`src/rtl/pacman_collision_ctrl_pkg.sv`:
```
// pacman_collision_ctrl_pkg: shared state type, default constants and distance helper
package pacman_collision_ctrl_pkg;
  typedef enum logic [1:0] {PLAYING, DYING, RESPAWN, GAME_OVER} collision_state_t;
  localparam int HIT_DIST_DEFAULT = 6;
  localparam int DEATH_FRAMES_DEFAULT = 90;
  localparam int START_LIVES_DEFAULT = 3;
  localparam int GRACE_FRAMES_DEFAULT = 60;
  function automatic logic [8:0] abs_diff(input logic [8:0] a, input logic [8:0] b);
    return (a >= b) ? a - b : b - a;
  endfunction
endpackage

```
`src/rtl/sprite_overlap.sv`:
```
// sprite_overlap: combinational box-overlap test between two sprite positions
module sprite_overlap
  import pacman_collision_ctrl_pkg::*;
#(
  parameter int HIT_DIST = HIT_DIST_DEFAULT
) (
  input  logic [8:0] x_a,
  input  logic [8:0] y_a,
  input  logic [8:0] x_b,
  input  logic [8:0] y_b,
  output logic       overlap
);
  logic [8:0] dx, dy;
  always_comb begin
    dx = abs_diff(x_a, x_b);
    dy = abs_diff(y_a, y_b);
    overlap = (dx < 9'(HIT_DIST)) && (dy < 9'(HIT_DIST));
  end
endmodule

```
`src/rtl/pacman_collision_ctrl.sv`:
```
// pacman_collision_ctrl: life/death/respawn FSM; PACMAN_GRACE_EN adds a post-respawn grace window
module pacman_collision_ctrl
  import pacman_collision_ctrl_pkg::*;
#(
`ifdef PACMAN_GRACE_EN
  parameter int GRACE_FRAMES = GRACE_FRAMES_DEFAULT,
`endif
  parameter int HIT_DIST = HIT_DIST_DEFAULT,
  parameter int DEATH_FRAMES = DEATH_FRAMES_DEFAULT,
  parameter int START_LIVES = START_LIVES_DEFAULT
) (
  input  logic       vga_pix_clk,
  input  logic       rst,
  input  logic       frame_stb,
  input  logic [8:0] x_pac,
  input  logic [8:0] y_pac,
  input  logic [8:0] x_ghost,
  input  logic [8:0] y_ghost,
  output logic       freeze,
  output logic       respawn,
  output logic       hit,
  output logic [1:0] lives,
  output logic       game_over,
  output logic       invuln
);
  localparam int FW = $clog2(DEATH_FRAMES + 1);
  collision_state_t state;
  logic [FW-1:0] fcnt;
  logic overlap;
  sprite_overlap #(.HIT_DIST(HIT_DIST)) u_overlap (
    .x_a(x_pac), .y_a(y_pac), .x_b(x_ghost), .y_b(y_ghost), .overlap(overlap)
  );
`ifdef PACMAN_GRACE_EN
  localparam int GW = $clog2(GRACE_FRAMES + 1);
  logic [GW-1:0] grace;
  always_ff @(posedge vga_pix_clk)
    if (rst) grace <= '0;
    else if (state == RESPAWN) grace <= GW'(GRACE_FRAMES);
    else if (state == PLAYING && frame_stb && grace != '0) grace <= grace - 1'b1;
  assign invuln = grace != '0;
`else
  assign invuln = 1'b0;
`endif
  // positions are only trusted on frame_stb, before the movers step on that edge
  always_ff @(posedge vga_pix_clk) begin
    if (rst) begin
      state <= PLAYING;
      lives <= 2'(START_LIVES);
      fcnt <= '0;
      freeze <= 1'b0;
      respawn <= 1'b0;
      hit <= 1'b0;
      game_over <= 1'b0;
    end else begin
      hit <= 1'b0;
      respawn <= 1'b0;
      case (state)
        PLAYING:
          if (frame_stb && overlap && !invuln) begin
            state <= DYING;
            hit <= 1'b1;
            freeze <= 1'b1;
            lives <= lives - 2'd1;
            fcnt <= '0;
          end
        DYING:
          if (frame_stb) begin
            if (fcnt == FW'(DEATH_FRAMES - 1)) begin
              state <= (lives == 2'd0) ? GAME_OVER : RESPAWN;
              game_over <= lives == 2'd0;
              respawn <= lives != 2'd0;
            end else fcnt <= fcnt + 1'b1;
          end
        RESPAWN: begin
          state <= PLAYING;
          freeze <= 1'b0;
        end
        default: ;
      endcase
    end
  end
endmodule

```
`config.mk`:
```
export PLATFORM = asap7
export DESIGN_NAME = pacman_collision_ctrl
export DESIGN_NICKNAME = d
export VERILOG_FILES = /design/src/rtl/pacman_collision_ctrl_pkg.sv /design/src/rtl/sprite_overlap.sv /design/src/rtl/pacman_collision_ctrl.sv
export SDC_FILE = /design/constraint.sdc
export NUM_CORES = 1
export LEC_CHECK = 0
export ABC_AREA = 0
export CAP_MARGIN = 40
export CORE_AREA = 1 1 12 12.2
export CORNER = TC
export CTS_CLUSTER_SIZE = 30
export DETAILED_ROUTE_END_ITERATION = 12
export DIE_AREA = 0 0 13 13.2
export DONT_BUFFER_PORTS = 1
export SLEW_MARGIN = 20
export SYNTH_ARGS = -nofsm -noshare
export SYNTH_HDL_FRONTEND = slang
export SYNTH_HIERARCHICAL = 1
export SYNTH_MINIMUM_KEEP_SIZE = 0
export SYNTH_SLANG_ARGS = --single-unit
```
`constraint.sdc`:
```
# times in ps, capacitances in fF
create_clock -name vga_pix_clk -period 715 [get_ports vga_pix_clk]
set_input_delay 35.75 -clock vga_pix_clk [delete_from_list [all_inputs] [get_ports vga_pix_clk]]
set_output_delay 35.75 -clock vga_pix_clk [all_outputs]
set_load 2 [all_outputs]
```
==> flow_metrics.env, run 1 <==
export IMPL_outcome="completed"
export IMPL_syn_area_per_cell_um2=0.117
export IMPL_setup_viol=0
export IMPL_p_total_uw=102
export IMPL_syn_area_um2=41.1
export IMPL_grt_pass1_vias=2819
export IMPL_p_leak_nw=31.5
export IMPL_setup_tns_ps=0
export IMPL_finalCritPeriodShare=0.574
export IMPL_synth_compound_area_frac=0.336
export IMPL_synth_simple_area_share=0.255
export IMPL_period_needed_ps=410
export IMPL_grt_max_degree=11
export IMPL_grtUsageTotal=0.0552
export IMPL_die_height_um=13.2
export IMPL_drt_iter0_drc=102
export IMPL_antenna_left=0
export IMPL_critPathLaunch="x_ghost[0]"
export IMPL_clock_latency_ps=50
export IMPL_routed_wl_um=787
export IMPL_rows=41
export IMPL_dpl_hpwl_um=663
export IMPL_final_common_cell="INVx1"
export IMPL_drive_gt1_frac=0.426
export IMPL_ys_warn_count=33
export IMPL_post_cts_resized=0
export IMPL_synth_fp_nets=395
export IMPL_min_to="fcnt[0]"
export IMPL_cts_root_buffer="BUFx4"
export IMPL_synth_ff_type="DFFHQNx1"
export IMPL_ios=46
export IMPL_numCtsBuffers=3
export IMPL_swShare=0.322
export IMPL_worstPathArrival_ps=450
export IMPL_yosysSeqAreaShare=0.106
export IMPL_p_seq_frac=0.242
export IMPL_cp_start_kind="input port"
export IMPL_synth_area_leader_cell="DFFHQNx1"
export IMPL_gp_congestion=0.503
export IMPL_synthCells=352
export IMPL_synth_adder_area_share=0.0709
export IMPL_htree_levels=1
export IMPL_dp_cells=424
export IMPL_die_w_um=13
export IMPL_power_frac_clock=0.214
export IMPL_cts_tree="done"
export IMPL_fillers=572
export IMPL_p_per_area_nw_per_um2=2360
export IMPL_ir_drop_mv=1.70
export IMPL_coreArea_um2=121
export IMPL_cts_hold_fix_buffers=3
export IMPL_p_int_uw=69.2
export IMPL_r2r_cells=5
export IMPL_ys_seq_elements=15
export IMPL_hold_path_class="in -> reg"
export IMPL_async_reset_ff_frac=0
export IMPL_comb_power_share=0.543
export IMPL_path_clk_slew_ps=19
export IMPL_synth_comb_area_leader="compound AO/OA/AOI/OAI gates"
export IMPL_drc=0
export IMPL_wire_per_inst_um=1.82
export IMPL_finalMaxSlewViolations=0
export IMPL_syn_to_final_growth_pct=5.07
export IMPL_crit_fanout=5
export IMPL_diodes=0
export IMPL_min_path_cells=2
export IMPL_clkSinkCount=15
export IMPL_vias=3080
export IMPL_p_sw_uw=32.8
export IMPL_reg2reg_to="game_over"
export IMPL_mostFrequentLayoutCells="INVx1, AND2x2, NAND2x1"
export IMPL_firstDrtPassIters=4
export IMPL_synth_top_area_frac=0.106
export IMPL_fmax_mhz=2440
export IMPL_grt_overflow_total=0
export IMPL_nNetsFinal=394
export IMPL_min_delay_start="rst"
export IMPL_synth_xor_area_frac=0.138
export IMPL_grt_pass1_wl_um=1300
export IMPL_end_kind="flop"
export IMPL_cts_setup_buffers=0
export IMPL_start_util=0.339
export IMPL_fp_dieArea_um2=172
export IMPL_slew_headroom=0.771
export IMPL_r2r_slack_ps=458
export IMPL_worst_pin_slew_ps=73.4
export IMPL_fin_skew_ps=2.16
export IMPL_maxCapViolCount=0
export IMPL_clk_path_buf_depth=2
export IMPL_port_buffers=0
export IMPL_ys_types=49
export IMPL_stdcell_count=432
export IMPL_final_hold_viol_count=0
export IMPL_r2r_start="fcnt[5]"
export IMPL_critical_path_class="in -> reg"
export IMPL_required_ps=754
export IMPL_rsz0062_at_grt="no"
export IMPL_vias_per_cell=7.13
export IMPL_synth_area_leaders="DFFHQNx1, XNOR2x2, AO221x1"
-- cells in the mapped netlist (4+ instances only) --
library cell  number
INVx1             46
AND2x2            31
NAND2x1           28
XNOR2x2           23
AO21x1            21
AO221x1           21
MAJx2             16
DFFHQNx1          15
AND3x1            14
OA21x2            11
NOR2x1            10
AO222x2            9
XOR2x2             9
AOI21x1            8
INVx2              6
AO211x2            5
OA211x2            5
OAI21x1            5
OR2x2              5
BUFx2              4
BUFx6f             4
FAx1               4
INVx3              4
-- metrics by stage --
| stage | instance area [µm²] | hold WS, ps | util | worst slack [ps] |
|---|---|---|---|---|
| after floorplan | 41.1 | 37.6 | - | 267 |
| after global placement | 42.4 | 32.0 | 0.350 | 251 |
| after detailed placement | 42.4 | 32.6 | 0.350 | 244 |
| after CTS | 43.1 | 0.336 | 0.356 | 303 |
| after global routing | 43.2 | 3.63 | 0.356 | 289 |
| final | 43.2 | 4.58 | 0.356 | 305 |
-- per-layer routing --
layer  track usage  part of all wire  wire length (µm)  up-vias
M1               -                 -                 -     1244
M2           0.126              0.39               309     1662
M3           0.111              0.49               383      144
M4          0.0177             0.080                63       30
M5          0.0139             0.039                31        0
M6               0                 0                 0        0
M7               0                 0                 0        -
-- layout make-up --
| type | instances | area, µm² | area share |
|---|---|---|---|
| Multi-Input combinational cell | 269 | 32.9 | 0.760 |
| Sequential cell | 15 | 4.37 | 0.101 |
| Tap cell | 82 | 2.39 | 0.0553 |
| Clock buffer | 4 | 0.510 | 0.0118 |
| Timing Repair Buffer | 4 | 0.292 | 0.00675 |
| Tie cell | 1 | 0.0437 | 0.00101 |
| Inverter | 57 | 2.74 | 0.0634 |
-- critical path, cell delays in order --
cell,delay (ps)
INVx1,10
AND2x2,24
FAx1,29
AO21x1,30
AO32x1,42
AND2x2,29
AND3x1,16
OR5x1,45
AOI221x1,20
AND5x2,49
OAI21x1,15
OR4x2,49
XOR2x2,35
AND2x2,19
-- flip-flops by register name, indices dropped and copies added, names as in the netlist --
signal and cells:
fcnt 7, lives 2, state 2, freeze 1
game_over 1, hit 1, respawn 1
-- worst max-delay path by stage --
stage,end,slack (ps),cells past startpoint
finish,fcnt[3],305,14
global route,fcnt[3],289,14
CTS,fcnt[3],303,14
detailed placement,fcnt[3],244,14
global placement,fcnt[3],251,14
floorplan,fcnt[3],267,14
-- power by group through the flow --
stage	Combinational, mW	Clock (mW)	Sequential, mW
3_5_place_dp	0.0550	0	0.0257
5_1_grt	0.0582	0.0230	0.0247
4_1_cts	0.0556	0.0221	0.0247
6_report	0.0555	0.0219	0.0247
2_1_floorplan	0.0541	0	0.0257
3_3_place_gp	0.0547	0	0.0257
-- cells by family (layout without fill, tap and decap cells) --
group                      Yosys count  after routing
and+or+nand+nor                    111            111
AOI/OAI and AO/OA                  103            103
buffers and inverters               67             65
xor gates and xnor gates            35             35
adders and majority gates           20             20
DFF                                 15             15
other                                1              1
(Power assumes the default switching activity.)
==> run 2, diff against run 1 <==
clock period = 370 ps   (was 715 ps; I/O delays follow)
==> run 2 against run 1 <==
  * Non-clock buffer count is 54 higher
  * Worst hold slack worse by 2.6 ps
  * Highest routed layer unchanged
  * Core utilization is 4.1 points higher
  * Die area stayed put
  * Clock power is 50% higher
  * Clock skew is 0.12 ps lower
  * Flip-flop and latch count stayed put
  * Power is 100% higher
  * First-iteration DRC count is 4.9% higher
  * Critical endpoint is now fcnt[6]
  * Global-route usage is 0.32 points higher
  * Worst setup slack worse by 290 ps
  * Critical path depth stayed put
==> flow_metrics.env, run 2 (synthesis gave the netlist of run 1 again) <==
export IMPL_critical_path_top_delay_family="simple AND/OR/NAND/NOR gates"
export IMPL_routed_wl_um=829
export IMPL_cts_setup_buffers=0
export IMPL_required_ps=417
export IMPL_stdcell_count=486
export IMPL_top_regs="fcnt: 7 flops, lives: 2 flops, state: 2 flops"
export IMPL_vias=3295
export IMPL_outcome="completed"
export IMPL_rsz0062_at_grt="no"
export IMPL_maxCapViolCount=0
export IMPL_start_util=0.339
export IMPL_htree_levels=1
export IMPL_wire_per_inst_um=1.71
export IMPL_grtUsageTotal=0.0584
export IMPL_nNetsFinal=448
export IMPL_diodes=0
export IMPL_mostFrequentLayoutCells="BUFx3, INVx1, AND2x2"
export IMPL_dpl_hpwl_um=717
export IMPL_vias_per_cell=6.78
export IMPL_grt_pass1_wl_um=1370
export IMPL_drive_gt1_frac=0.520
export IMPL_final_hold_viol_count=0
export IMPL_period_needed_ps=356
export IMPL_dp_cells=476
export IMPL_cp_start_kind="input port"
export IMPL_grt_pass1_vias=3143
export IMPL_coreArea_um2=121
export IMPL_largest_reg_flops=7
export IMPL_end_kind="flop"
export IMPL_drc=0
export IMPL_worstPathArrival_ps=403
export IMPL_fmax_mhz=2810
export IMPL_largest_register="fcnt"
export IMPL_finalCritPeriodShare=0.961
export IMPL_crit_buf_inv=1
export IMPL_clk_path_buf_depth=2
export IMPL_die_height_um=13.2
export IMPL_worst_pin_slew_ps=69.5
export IMPL_cts_root_buffer="BUFx4"
export IMPL_crit_top_cell="MAJx2"
export IMPL_numCtsBuffers=3
export IMPL_timing_hold_ws_ps=2.02
export IMPL_finalMaxSlewViolations=0
export IMPL_drt_iter0_drc=107
export IMPL_rows=41
export IMPL_setup_viol=0
export IMPL_slew_headroom=0.783
export IMPL_cts_tree="done"
export IMPL_ir_drop_mv=2.50
export IMPL_slowest_delay_ps=43
export IMPL_cp_cell_sequence="INVx8, AND2x4, FAx1, MAJx2, MAJx2, AO222x2, OR2x2, AO211x2, AOI221x1, AND5x2, OA21x2, AND3x1, XNOR2x2, AND2x2"
export IMPL_path_clk_slew_ps=19
export IMPL_slowest_stage="AO222x2"
export IMPL_die_w_um=13
export IMPL_ios=46
export IMPL_syn_to_final_growth_pct=17.2
export IMPL_port_buffers=0
export IMPL_final_common_cell="BUFx3"
export IMPL_gp_congestion=0.540
export IMPL_fin_skew_ps=2.04
export IMPL_antenna_left=0
export IMPL_clkSinkCount=15
export IMPL_p_per_area_nw_per_um2=4300
export IMPL_clock_latency_ps=50
export IMPL_firstDrtPassIters=3
export IMPL_grt_max_degree=11
export IMPL_critical_path_class="in -> reg"
export IMPL_grt_overflow_total=0
export IMPL_fp_dieArea_um2=172
export IMPL_crit_fanout=9
export IMPL_p_leak_nw=38.1
export IMPL_hold_path_class="in -> reg"
run 2: changes by cell type in the layout (fill, tap and decap cells not counted), sizes merged:
cell  change
BUF      +54
run 2: cell type report:
class	count	area, µm²
Tap cell	82	2.39
Inverter	57	2.97
Tie cell	1	0.0437
Clock buffer	4	0.379
Timing Repair Buffer	58	4.99
Multi-Input combinational cell	269	33.1
Sequential cell	15	4.37
Fill cell	604	73.1
run 2: stage by stage:
stage	TNS (ps)	setup WS, ps	util	total power, mW	area (µm²)
detailed placement	-347	-42.4	0.390	0.175	47.4
finish	0	14.4	0.397	0.207	48.2
CTS	0	12.8	0.397	0.208	48.2
floorplan	-157	-36.6	-	0.155	41.6
global route	0	2.10	0.397	0.215	48.2
global placement	-311	-39.0	0.390	0.175	47.4
run 2: power breakdown:
group / switching [mW] / total [mW] / internal (mW) / leakage, nW
Combinational: 0.0511 / 0.126 / 0.0753 / 34.4
Sequential: 0.0000115 / 0.0479 / 0.0478 / 3.26
Clock: 0.0156 / 0.0329 / 0.0173 / 0.426
run 2: worst register-to-register path, stage delays in order (launching register included):
cell	delay [ps]
DFFHQNx1	70
INVx3	12
OR4x1	37
OR5x1	67
AO21x1	34
AOI21x1	12
BUFx2	20
run 2: what timing repair did:
action                     4_1_cts  5_1_grt
resized for setup                0        0
setup endpoints to repair        0        0
hold buffers                     6        0
hold endpoints to repair        12        0
run 2: worst paths after layout:
path | cells past startpoint | to | slack [ps] | start
max | 14 | fcnt[6] | 14 | x_pac[0]
min | 3 | respawn | 2 | frame_stb
max reg2reg | 6 | fcnt[0] | 108 | fcnt[5]
min reg2reg | 2 | freeze | 69 | freeze
run 2: per-layer routing:
metal / wire length [µm] / vias to the layer above / GRT usage / share of wire
M7: 0 / - / 0 / 0
M5: 42 / 0 / 0.0207 / 0.051
M4: 68 / 31 / 0.0149 / 0.082
M1: - / 1352 / - / -
M6: 0 / 0 / 0 / 0
M3: 400 / 142 / 0.119 / 0.48
M2: 318 / 1770 / 0.129 / 0.38
==> run 3, diff against run 2 <==
==> constraint.sdc (replaced) <==
# times in ps, capacitances in fF
create_clock -name vga_pix_clk -period 370 [get_ports vga_pix_clk]
set_input_delay 37 -clock vga_pix_clk [delete_from_list [all_inputs] [get_ports vga_pix_clk]]
set_output_delay 37 -clock vga_pix_clk [all_outputs]
set_load 2 [all_outputs]
==> run 3 against run 2 <==
  * The flow now finishes with violations (setup timing)
  * Wire length is 2.9% higher
  * Cell area is 2.1% higher
  * Clock power is 1% lower
  * Worst setup slack worse by 15 ps
  * Global-route usage is 0.084 points higher
  * Flip-flop and latch count stayed put
  * Non-clock buffer count is 7 higher
  * Critical path type unchanged
  * Critical endpoint is now fcnt[3]
==> flow_metrics.env, run 3 (synthesis gave the netlist of run 1 again) <==
export IMPL_finalCritPeriodShare=1.00
export IMPL_rows=41
export IMPL_fillers=612
export IMPL_p_leak_nw=39.6
export IMPL_worst_pin_slew_ps=65.6
export IMPL_dr_max_layer_used="M5"
export IMPL_r2r_start="fcnt[5]"
export IMPL_routed_wl_um=853
export IMPL_die_height_um=13.2
export IMPL_antenna_left=0
export IMPL_path_clk_slew_ps=18
export IMPL_violations="setup timing"
export IMPL_final_hold_viol_count=0
export IMPL_wire_per_inst_um=1.73
export IMPL_drt_iter0_drc=71
export IMPL_required_ps=408
export IMPL_largest_register="fcnt"
export IMPL_cp_start_kind="input port"
export IMPL_grtUsageTotal=0.0593
export IMPL_outcome="finished, violations left"
export IMPL_numCtsBuffers=3
export IMPL_setup_tns_ps=-0.562
export IMPL_setup_slack_ps=-0.562
export IMPL_coreArea_um2=121
export IMPL_routed_wl_m3_um=426
export IMPL_critPathLaunch="x_pac[0]"
export IMPL_fp_dieArea_um2=172
export IMPL_largest_reg_flops=7
export IMPL_die_w_um=13
export IMPL_finalCoreUtilization=0.406
export IMPL_m4_length_um=81
export IMPL_cts_tree="done"
export IMPL_firstDrtPassIters=4
export IMPL_setup_viol=1
export IMPL_end_kind="flop"
export IMPL_fin_skew_ps=2.13
export IMPL_p_per_area_nw_per_um2=4280
export IMPL_syn_to_final_growth_pct=19.6
export IMPL_dp_slack_ps=-59.8
export IMPL_period_needed_ps=371
export IMPL_grt_pass1_vias=3189
export IMPL_fmax_mhz=2700
export IMPL_placed_cell_area_um2=48.3
export IMPL_ir_drop_mv=2.24
export IMPL_m2Wirelength_um=311
export IMPL_grt_max_degree=11
export IMPL_fin_area_um2=49.2
export IMPL_slew_headroom=0.795
export IMPL_crit_fanout=5
export IMPL_drive_gt1_frac=0.528
export IMPL_drc=0
export IMPL_clk_path_buf_depth=2
export IMPL_finalMaxSlewViolations=0
export IMPL_min_delay_start="frame_stb"
export IMPL_worstPathArrival_ps=409
export IMPL_mostFrequentLayoutCells="BUFx3, INVx1, AND2x2"
export IMPL_grt_pass1_wl_um=1390
export IMPL_final_common_cell="BUFx3"
export IMPL_hold_path_class="in -> reg"
export IMPL_start_util=0.339
export IMPL_maxCapViolCount=0
export IMPL_dpl_hpwl_um=740
export IMPL_critical_path_class="in -> reg"
export IMPL_diodes=0
export IMPL_vias_per_cell=6.60
export IMPL_clkSinkCount=15
export IMPL_gp_congestion=0.542
export IMPL_htree_levels=1
export IMPL_top_regs="fcnt: 7 flops, lives: 2 flops, state: 2 flops"
export IMPL_grt_overflow_total=0
export IMPL_cts_root_buffer="BUFx4"
export IMPL_vias=3256
export IMPL_port_buffers=0
export IMPL_nNetsFinal=455
export IMPL_clock_latency_ps=50
export IMPL_ios=46
export IMPL_rsz0062_at_grt="yes"
[run 3: cell count changes in the layout (fill, tap and decap cells not counted), sizes merged]
cell  delta
BUF      +7
[run 3: final timing paths]
check / depth (start not counted) / slack (ps) / end
setup / recovery: 14 / -0.6 / fcnt[3]
hold / removal: 2 / 2 / respawn
hold reg to reg: 2 / 70 / freeze
setup reg to reg: 5 / 110 / game_over
[run 3: through the flow]
stage / power (mW) / hold slack, ps / cells
after floorplan: 0.155 / 38.9 / 352
after global placement: 0.178 / 32.6 / 485
after detailed placement: 0.179 / 32.9 / 485
after CTS: 0.211 / 1.58 / 492
after global routing: 0.219 / 1.34 / 493
final: 0.210 / 2.24 / 493
[run 3: report_power, final]
| part | total (mW) | leakage [nW] | internal [mW] | switching (mW) |
|---|---|---|---|---|
| Sequential | 0.0479 | 3.26 | 0.0479 | 0.0000121 |
| Combinational | 0.130 | 35.9 | 0.0784 | 0.0515 |
| Clock | 0.0325 | 0.426 | 0.0173 | 0.0153 |
[run 3: area by class of cell]
class / instances / area, µm² / share of cell area
tap: 82 / 2.39 / 0.0486
multi-input combinational: 269 / 33.2 / 0.674
sequential: 15 / 4.37 / 0.0889
inverter: 57 / 3.09 / 0.0628
clock buffer: 4 / 0.379 / 0.00770
timing repair buffer: 65 / 5.77 / 0.117
tie: 1 / 0.0437 / 0.000889
[run 3: worst max-delay path, cell delays in order]
cell      delay, ps
INVx8             3
AND2x4           16
FAx1             22
MAJx2            36
MAJx2            31
AO222x2          43
OR2x2            24
AO211x2          23
AOI221x1         19
AND5x2           38
OAI21x1          13
OR4x2            48
XOR2x2           34
AND2x2           19
[run 3: timing repair]
item / CTS / global route
pin swaps: 2 / 4
setup endpoints to repair: 3 / 8
gates resized for setup: 0 / 7
hold buffers: 2 / 0
hold endpoints to repair: 6 / 0
setup buffers: 1 / 1
[run 3: layer usage]
metal  vias to the layer above  GRT usage
M7                           -          0
M6                           0          0
M5                           0     0.0170
M4                          29     0.0200
M3                         143      0.123
M2                        1718      0.128
M1                        1366          -
